## config.mk

```make
export PLATFORM = asap7
export DESIGN_NAME = uart_rom_loader
export DESIGN_NICKNAME = d
export VERILOG_FILES = /design/src/rtl/uart_rom_loader.sv
export SDC_FILE = /design/constraint.sdc
export NUM_CORES = 1
export LEC_CHECK = 0
export BUFFER_PORTS_ARGS = -buffer_cell BUFx4_ASAP7_75t_R
export CAP_MARGIN = 15
export CORE_MARGIN = 3
export CORE_UTILIZATION = 25
export CORNER = TC
export DETAILED_ROUTE_END_ITERATION = 10
export PLACE_DENSITY = 0.4
export SYNTH_ARGS = -nofsm -noshare
export SYNTH_HDL_FRONTEND = slang
export SYNTH_SLANG_ARGS = --single-unit
```

## constraint.sdc

```tcl
# times in ps, capacitances in fF
create_clock -name clock -period 665 [get_ports clock]
set_input_delay 66.5 -clock clock [delete_from_list [all_inputs] [get_ports clock]]
set_output_delay 66.5 -clock clock [all_outputs]
set_load 2 [all_outputs]
```

## src/rtl/uart_rom_loader.sv

```systemverilog
// uart_rom_loader: boot loader from an 8N1 UART into instruction ROM.
// Receives a 16-bit little-endian word count followed by little-endian
// 32-bit words, writes each word to ROM and then releases the CPU.
// Ports:
//   clock      system clock, rising edge
//   reset      synchronous active-high reset
//   uart_rx    asynchronous serial input, idle high
//   rom_we     one-cycle ROM write strobe
//   rom_waddr  word-aligned byte address of the write
//   rom_wdata  word written
//   cpu_enable high once the whole image is in ROM, sticky until reset
//   busy       image reception in progress
//   error      sticky framing / oversize-length error
module uart_rom_loader #(
  parameter int CLKS_PER_BIT = 234,
  parameter int MAX_WORDS    = 2048,
  parameter int ADDR_W       = 32
) (
  input  logic              clock,
  input  logic              reset,
  input  logic              uart_rx,
  output logic              rom_we,
  output logic [ADDR_W-1:0] rom_waddr,
  output logic [31:0]       rom_wdata,
  output logic              cpu_enable,
  output logic              busy,
  output logic              error
);

  localparam int CNT_W = $clog2(CLKS_PER_BIT);
  localparam logic [CNT_W-1:0] FULL_CNT =
    CNT_W'(CLKS_PER_BIT - 1);
  localparam logic [CNT_W-1:0] HALF_CNT =
    CNT_W'(CLKS_PER_BIT / 2 - 1);
  localparam logic [15:0] MAX_LEN = 16'(MAX_WORDS);

  typedef enum logic [1:0] {
    R_IDLE,
    R_START,
    R_DATA,
    R_STOP
  } rx_state_t;

  typedef enum logic [2:0] {
    L_LEN0,
    L_LEN1,
    L_DATA,
    L_DONE,
    L_ERROR
  } ld_state_t;

  // ---------------- synchroniser ----------------
  logic r_rx_meta;
  logic r_rx_sync;

  always_ff @(posedge clock) begin
    if (reset) begin
      r_rx_meta <= 1'b1;
      r_rx_sync <= 1'b1;
    end else begin
      r_rx_meta <= uart_rx;
      r_rx_sync <= r_rx_meta;
    end
  end

  // ---------------- receiver ----------------
  rx_state_t        r_rx_state;
  rx_state_t        w_rx_next;
  logic [CNT_W-1:0] r_clk_cnt;
  logic [CNT_W-1:0] w_clk_cnt;
  logic [2:0]       r_bit_cnt;
  logic [2:0]       w_bit_cnt;
  logic [7:0]       r_shift;
  logic [7:0]       w_shift;
  logic             w_byte_valid;
  logic             w_frame_err;
  logic             w_half_tick;
  logic             w_bit_tick;

  assign w_half_tick = (r_clk_cnt == HALF_CNT);
  assign w_bit_tick  = (r_clk_cnt == FULL_CNT);

  always_ff @(posedge clock) begin
    if (reset) begin
      r_rx_state <= R_IDLE;
      r_clk_cnt  <= '0;
      r_bit_cnt  <= '0;
      r_shift    <= '0;
    end else begin
      r_rx_state <= w_rx_next;
      r_clk_cnt  <= w_clk_cnt;
      r_bit_cnt  <= w_bit_cnt;
      r_shift    <= w_shift;
    end
  end

  always_comb begin
    w_rx_next    = r_rx_state;
    w_clk_cnt    = r_clk_cnt + 1'b1;
    w_bit_cnt    = r_bit_cnt;
    w_shift      = r_shift;
    w_byte_valid = 1'b0;
    w_frame_err  = 1'b0;
    unique case (r_rx_state)
      R_IDLE: begin
        w_clk_cnt = '0;
        if (!r_rx_sync) begin
          w_rx_next = R_START;
          w_bit_cnt = '0;
        end
      end
      R_START: begin
        // Re-check mid start bit; a high level means a glitch.
        if (w_half_tick) begin
          w_clk_cnt = '0;
          w_rx_next = r_rx_sync ? R_IDLE : R_DATA;
        end
      end
      R_DATA: begin
        if (w_bit_tick) begin
          w_clk_cnt = '0;
          w_shift   = {r_rx_sync, r_shift[7:1]};
          w_bit_cnt = r_bit_cnt + 3'd1;
          if (r_bit_cnt == 3'd7) begin
            w_rx_next = R_STOP;
          end
        end
      end
      R_STOP: begin
        if (w_bit_tick) begin
          w_clk_cnt = '0;
          w_rx_next = R_IDLE;
          if (r_rx_sync) begin
            w_byte_valid = 1'b1;
          end else begin
            w_frame_err = 1'b1;
          end
        end
      end
      default: begin
        w_rx_next = R_IDLE;
      end
    endcase
  end

  // ---------------- image loader ----------------
  ld_state_t         r_ld_state;
  ld_state_t         w_ld_next;
  logic [15:0]       r_len;
  logic [15:0]       w_len;
  logic [15:0]       w_len_full;
  logic [15:0]       r_word_idx;
  logic [15:0]       w_word_idx;
  logic [1:0]        r_byte_idx;
  logic [1:0]        w_byte_idx;
  logic [23:0]       r_word;
  logic [23:0]       w_word;
  logic              r_we;
  logic              w_we;
  logic [ADDR_W-1:0] r_waddr;
  logic [ADDR_W-1:0] w_waddr;
  logic [31:0]       r_wdata;
  logic [31:0]       w_wdata;

  assign w_len_full = {r_shift, r_len[7:0]};

  always_ff @(posedge clock) begin
    if (reset) begin
      r_ld_state <= L_LEN0;
      r_len      <= '0;
      r_word_idx <= '0;
      r_byte_idx <= '0;
      r_word     <= '0;
      r_we       <= 1'b0;
      r_waddr    <= '0;
      r_wdata    <= '0;
    end else begin
      r_ld_state <= w_ld_next;
      r_len      <= w_len;
      r_word_idx <= w_word_idx;
      r_byte_idx <= w_byte_idx;
      r_word     <= w_word;
      r_we       <= w_we;
      r_waddr    <= w_waddr;
      r_wdata    <= w_wdata;
    end
  end

  always_comb begin
    w_ld_next  = r_ld_state;
    w_len      = r_len;
    w_word_idx = r_word_idx;
    w_byte_idx = r_byte_idx;
    w_word     = r_word;
    w_we       = 1'b0;
    w_waddr    = r_waddr;
    w_wdata    = r_wdata;
    unique case (r_ld_state)
      L_LEN0: begin
        if (w_frame_err) begin
          w_ld_next = L_ERROR;
        end else if (w_byte_valid) begin
          w_len     = {8'h00, r_shift};
          w_ld_next = L_LEN1;
        end
      end
      L_LEN1: begin
        if (w_frame_err) begin
          w_ld_next = L_ERROR;
        end else if (w_byte_valid) begin
          w_len      = w_len_full;
          w_word_idx = '0;
          w_byte_idx = '0;
          if (w_len_full > MAX_LEN) begin
            w_ld_next = L_ERROR;
          end else if (w_len_full == 16'd0) begin
            w_ld_next = L_DONE;
          end else begin
            w_ld_next = L_DATA;
          end
        end
      end
      L_DATA: begin
        if (w_frame_err) begin
          w_ld_next = L_ERROR;
        end else if (w_byte_valid) begin
          w_byte_idx = r_byte_idx + 2'd1;
          unique case (r_byte_idx)
            2'd0: w_word[7:0]   = r_shift;
            2'd1: w_word[15:8]  = r_shift;
            2'd2: w_word[23:16] = r_shift;
            default: begin
              // Lane 3 goes straight into the write word.
              w_we       = 1'b1;
              w_wdata    = {r_shift, r_word};
              w_waddr    = ADDR_W'({r_word_idx, 2'b00});
              w_word_idx = r_word_idx + 16'd1;
              if (r_word_idx + 16'd1 == r_len) begin
                w_ld_next = L_DONE;
              end
            end
          endcase
        end
      end
      L_DONE: begin
        w_ld_next = L_DONE;
      end
      L_ERROR: begin
        w_ld_next = L_ERROR;
      end
      default: begin
        w_ld_next = L_ERROR;
      end
    endcase
  end

  assign rom_we    = r_we;
  assign rom_waddr = r_waddr;
  assign rom_wdata = r_wdata;

  // The final strobe is issued in the first L_DONE cycle, so the
  // release waits one more cycle behind it.
  assign cpu_enable = (r_ld_state == L_DONE) && !r_we;
  assign busy       = (r_ld_state == L_LEN1) ||
                      (r_ld_state == L_DATA);
  assign error      = (r_ld_state == L_ERROR);

endmodule

```

==> results of run 1 <==
sequential cells by signal, summed over array words and instances (netlist names):
| name | cells |
|---|---|
| r_rx_sync | 1 |
| r_word_idx | 16 |
| rom_we | 1 |
| r_bit_cnt | 3 |
| r_byte_idx | 2 |
| rom_waddr | 16 |
| r_len | 16 |
| r_rx_meta | 1 |
| r_shift | 8 |
| r_clk_cnt | 8 |
| r_word | 24 |
| r_rx_state | 2 |
| r_ld_state | 3 |
| rom_wdata | 32 |
path summary, 6_finish.rpt:
path / from / to / slack, ps / depth (start not counted)
worst min-delay path: uart_rx / r_rx_meta$_SDFF_PP1_ / 11 / 2
worst max register to register: r_ld_state[0]$_SDFFE_PP0P_ / rom_wdata[31]$_SDFFE_PP0P_ / 196 / 6
worst min register to register: r_rx_meta$_SDFF_PP1_ / r_rx_sync$_SDFF_PP1_ / 46 / 1
worst max-delay path: r_ld_state[0]$_SDFFE_PP0P_ / rom_wdata[31]$_SDFFE_PP0P_ / 196 / 6
where the power goes:
group,internal [uW],switching [uW],total (uW)
logic,3.38,8.21,11.7
registers,239,1.87,241
clock network,187,109,297
cells by family after synthesis:
| family | count (synthesis) | synth area share |
|---|---|---|
| flops | 133 | 0.401 |
| compound gates | 172 | 0.208 |
| other cells | 1 | 0.000453 |
| simple gates | 258 | 0.250 |
| xor+xnor | 20 | 0.0332 |
| buf+inv | 182 | 0.107 |
routing by layer:
layer,vias to the layer above,track usage
M7,-,0
M6,0,0
M5,0,0.0124
M4,58,0.0154
M3,207,0.0755
M2,3576,0.0989
M1,2580,-
placed cells by master, fill, tap and decap left out, drive strengths merged, types with 4 or more instances in the layout:
master	netlist	routed
XNOR2	15	15
AOI211	4	4
INV	106	112
AOI21	10	10
AND3	20	20
DFFHQN	133	133
OR3	21	21
AND2	24	24
OAI21	11	11
NOR2	20	20
BUF	76	82
OR5	6	6
OA21	17	17
AO21	18	18
OR2	13	13
OA211	95	95
NOR3	4	4
TIELO	1	16
AND4	15	15
OR4	14	14
XOR2	5	5
OAI22	12	12
NAND2	111	111
AND5	9	9
worst register-to-register path, delay by kind of cell (launching register included):
| kind | cells | stage delay (ps) |
|---|---|---|
| AND/OR/NAND/NOR | 3 | 235 |
| flip-flops | 1 | 86 |
| buffers and inverters | 2 | 99 |
| AO/OA/AOI/OAI | 1 | 33 |
area by class of cell:
type	count	area, sq um	area share
Multi-Input combinational cell	450	47.4	0.438
Sequential cell	133	38.8	0.358
Timing Repair Buffer	57	5.83	0.0539
Clock buffer	25	5.67	0.0524
Inverter	106	4.65	0.0430
Tap cell	142	4.14	0.0383
Clock inverter	7	0.977	0.00903
Tie cell	16	0.700	0.00647
stage by stage:
step	hold slack [ps]	setup WS, ps	power (uW)	instances	util
after floorplan	45.7	291	261	781	-
after global placement	46.3	226	261	904	0.270
after detailed placement	46.2	221	260	904	0.270
after CTS	6.87	222	554	936	0.288
after global routing	4.10	181	562	936	0.288
final	11.0	196	549	936	0.288
==> impl_metrics.tcl, run 1 <==
set metrics [dict create \
    outcome "finished, final reports clean" \
    final_number_of_max_transition_violations 0 \
    synth_area_per_cell_sq_um 0.126 \
    clk-insertion-delay-late_ps 86 \
    yosysTopAreaCellShare 0.401 \
    dominantRegCellSynth "DFFHQNx1" \
    m4_wirelength_um 124 \
    layout-area-overhead-vs-synth_pct 12.0 \
    worst-slew-pin-transition_ps 260 \
    start_util 0.257 \
    leakage_uw 0.114 \
    fillerInstances 1736 \
    ir_worst_vdd_mv 1.60 \
    start_kind "flip-flop" \
    max_slew_margin 0.189 \
    drtIter0Drc 123 \
    ys_warn_count 1 \
    synthTopCellsByArea "DFFHQNx1, OA211x2, NAND2x1, BUFx2, INVx1" \
    timing.critical_path.fanout_max 59 \
    core_area_sq_um 376 \
    num_rows 71 \
    postSynthCellCount 766 \
    path_delay_family "simple AND/OR/NAND/NOR gates" \
    report.final.hold_viol_count 0 \
    ys_async_sr_fraction 0 \
    worstPathCellList "INVx1 -> OR3x1 -> OR5x1 -> BUFx3 -> NAND2x1 -> OA211x2" \
    gp_congestion 0.535 \
    finalCritPeriodShare 0.706 \
    final_nets 784 \
    drt.antenna.violating_nets 0 \
    synth_cell_type_count 32 \
    crit_required_ps 735 \
    ys_seq_area_frac 0.401 \
    p_per_area_nw_per_um2 5070 \
    drive_gt1_frac 0.331 \
    clkSlewWorstSetupHoldPaths_ps 16 \
    ctsRootBufferMaster "BUFx4" \
    synth.ff_latch_count 133 \
    yosys.cell_count.top_type "DFFHQNx1" \
    kind_of_path_behind_the_tightest_hold_check "primary input to flip-flop" \
    synth.cell_area_sq_um 96.6 \
    detail_route.wl_per_cell_um 2.46 \
    hpwl_mm 1.63 \
    crit_path_kind "flip-flop to flip-flop" \
    ctsHoldBuffers 0 \
    max_capacitance_violation_total 0 \
    vias 6421 \
    cts.repair.resized 0 \
    die_height_um 25.7 \
    num_antenna_cells 0 \
    route.layer.m2.wl_mm 1.06 \
    synth_area_leader_cell "DFFHQNx1" \
    global_route_wire_length_before_repair_mm 3.42 \
    grt_pass1_vias 5697 \
    placed_area_sq_um 102 \
    clock-sinks 133 \
    post_cts_setup_buffers 0 \
    dr_wl_m3_mm 1.05 \
    finalInstanceArea_sq_um 108 \
    timing.critical_path.slowest_cell_delay_ps 86 \
    crit_path_end_kind "flip-flop" \
    die_width_um 25.7 \
    cts_tree "built" \
    drt_pre_antenna_iters 4 \
    portBuffers 54 \
    timing.final.setup_violations 0 \
    critPathBufInv 2 \
    rsz0062_at_grt "false" \
    detail_route.vias_per_cell 6.86 \
    timing.clock.skew_ps 5.91 \
    final_period_minus_worst_setup_slack_ps 469 \
    clock_buffers_created_by_tritoncts 17 \
    achievable-frequency_mhz 2130 \
    ctsLongestPathBuffers 2 \
    critPathSlowestCell "DFFHQNx1" \
    die_area_sq_um 658 \
    grt.total_usage 0.0415 \
    highest_layer "M5" \
    clock_tree.htree_level_count 4 \
    route.detailed.drc 0 \
    setup_tns_ps 0 \
    ios 71 \
    arrival_ps 539 \
    grt_max_degree 67 \
    netlist_top_cells_count "DFFHQNx1, NAND2x1, INVx1" \
    grt-ovfl-total 0 \
    postRouteWirelength_mm 2.30 \
]
(Power assumes the default switching activity.)
==> run 2, diff against run 1 <==
- clock period: 665 -> 460 ps (I/O delays scaled with it)
==> run 2 against run 1 <==
Compared with the run above: largest cell class unchanged; sequential share of layout area decreased by 0.46 points; clock skew increased by 3.0 ps; first-iteration DRC count decreased by 6.5%; hold slack got worse by 3.8 ps; clock power increased by 49%; non-clock buffer count increased by 12; sequential power increased by 44%; highest routed layer unchanged; clock-buffer cell count unchanged; sequential cell count unchanged; critical path type unchanged.
==> impl_metrics.tcl, run 2 (synthesis gave the netlist of run 1 again) <==
set metrics [dict create \
    start_util 0.257 \
    drt_pre_antenna_iters 5 \
    ctsLongestPathBuffers 2 \
    core_area_sq_um 376 \
    num_antenna_cells 0 \
    gp_congestion 0.523 \
    timing.clock.skew_ps 8.90 \
    drt.antenna.violating_nets 0 \
    max_slew_margin 0.349 \
    grt_pass1_vias 5806 \
    crit_path_kind "flip-flop to flip-flop" \
    clock_buffers_created_by_tritoncts 17 \
    clock-sinks 133 \
    drtIter0Drc 115 \
    detail_route.wl_per_cell_um 2.46 \
    global_route_wire_length_before_repair_mm 3.48 \
    arrival_ps 517 \
    grt.total_usage 0.0422 \
    timing.critical_path.fanout_max 59 \
    route.layer.m2.wl_mm 1.07 \
    rsz0062_at_grt "false" \
    finish.cell_count_without_fillers 948 \
    final_period_minus_worst_setup_slack_ps 446 \
    dr_wl_m3_mm 1.07 \
    crit_required_ps 531 \
    outcome "finished, final reports clean" \
    route.detailed.drc 0 \
    ios 71 \
    detail_route.vias_per_cell 6.76 \
    layout-area-overhead-vs-synth_pct 13.4 \
    largest_register_ff_count 32 \
    ir_worst_vdd_mv 2.43 \
    clock_tree.htree_level_count 4 \
    cts.repair.resized 0 \
    report.final.hold_viol_count 0 \
    vias 6404 \
    post_cts_setup_buffers 0 \
    p_per_area_nw_per_um2 7380 \
    cts_tree "built" \
    fillerInstances 1758 \
    ctsRootBufferMaster "BUFx4" \
    start_kind "flip-flop" \
    crit_path_end_kind "flip-flop" \
    m4_wirelength_um 129 \
    most_frequent_cells_in_the_layout "DFFHQNx1, NAND2x1, INVx1, OA211x2, BUFx4" \
    worst-slew-pin-transition_ps 208 \
    final_number_of_max_transition_violations 0 \
    die_area_sq_um 658 \
    grt_max_degree 60 \
    setup_tns_ps 0 \
    timing.final.setup_violations 0 \
    grt-ovfl-total 0 \
    kind_of_path_behind_the_tightest_hold_check "primary input to flip-flop" \
    postRouteWirelength_mm 2.33 \
    leakage_uw 0.117 \
    cell_total_after_placement 914 \
    max_capacitance_violation_total 0 \
    clkSlewWorstSetupHoldPaths_ps 16 \
    final_nets 796 \
    num_rows 71 \
    achievable-frequency_mhz 2240 \
    mostFrequentLayoutCell "DFFHQNx1" \
    finalCritPeriodShare 0.970 \
    drive_gt1_frac 0.341 \
    clk-insertion-delay-late_ps 89 \
    hpwl_mm 1.64 \
    die_width_um 25.7 \
    die_height_um 25.7 \
    portBuffers 54 \
]
[run 2: cell count changes in the layout (fill, tap and decap cells not counted)]
| cell | before | now |
|---|---|---|
| BUFx24 | 4 | 5 |
| BUFx2 | 2 | 4 |
| BUFx6f | 1 | 4 |
| INVx5 | 3 | 2 |
| INVx3 | 0 | 1 |
| BUFx10 | 18 | 17 |
| BUFx3 | 2 | 9 |
[run 2: final timing paths]
kind	startpoint	endpoint	slack [ps]	depth (start not counted)
worst max-delay path	r_ld_state[0]$_SDFFE_PP0P_	rom_wdata[31]$_SDFFE_PP0P_	14	6
worst min-delay path	uart_rx	r_rx_meta$_SDFF_PP1_	7	3
worst max register to register	r_ld_state[0]$_SDFFE_PP0P_	rom_wdata[31]$_SDFFE_PP0P_	14	6
worst min register to register	r_rx_meta$_SDFF_PP1_	r_rx_sync$_SDFF_PP1_	46	1
[run 2: metal layers]
layer / vias up / global-route usage / share of wire
M3: 220 / 0.0780 / 0.46
M5: 0 / 0.0125 / 0.029
M2: 3517 / 0.100 / 0.46
M7: - / 0 / 0
M6: 0 / 0 / 0
M1: 2604 / - / -
M4: 63 / 0.0151 / 0.055
[run 2: worst max-delay path: stages, from the launching register on]
cell      delay, ps
DFFHQNx1         86
INVx1            44
OR3x1            61
OR5x1            73
BUFx6f           36
NAND2x1          35
OA211x2          33
[run 2: cell type report]
cell class / instances / area [sq um] / share of cell area
multi-input cells: 450 / 47.4 / 0.433
flip-flops and latches: 133 / 38.8 / 0.354
repair buffers: 69 / 7.03 / 0.0641
clock buffers: 25 / 5.90 / 0.0539
inverters: 106 / 4.65 / 0.0424
well taps: 142 / 4.14 / 0.0378
clock inverters: 7 / 0.948 / 0.00865
tie cells: 16 / 0.700 / 0.00639
[run 2: power breakdown]
group / internal, uW / switching, uW / leakage (uW) / total [uW]
sequential: 345 / 2.69 / 0.0291 / 348
clock: 283 / 160 / 0.00999 / 443
combinational: 5.39 / 12.1 / 0.0776 / 17.6
total: 634 / 175 / 0.117 / 808
[run 2: what timing repair did]
item | 4_1_cts | 5_1_grt
hold endpoints to repair | 10 | 0
hold buffers | 2 | 0
endpoints found under the setup margin | 0 | 0
[run 2: stage by stage]
stage / setup WS [ps] / power, uW / hold WS (ps) / util / instance area [sq um]
6_report: 13.7 / 808 / 7.27 / 0.292 / 110
5_1_grt: 3.06 / 827 / 1.45 / 0.292 / 110
4_1_cts: 58.3 / 815 / 2.71 / 0.292 / 110
3_5_place_dp: 58.2 / 377 / 46.0 / 0.273 / 103
3_3_place_gp: 53.5 / 377 / 46.5 / 0.273 / 103
2_1_floorplan: 86.2 / 377 / 42.5 / - / 97.3
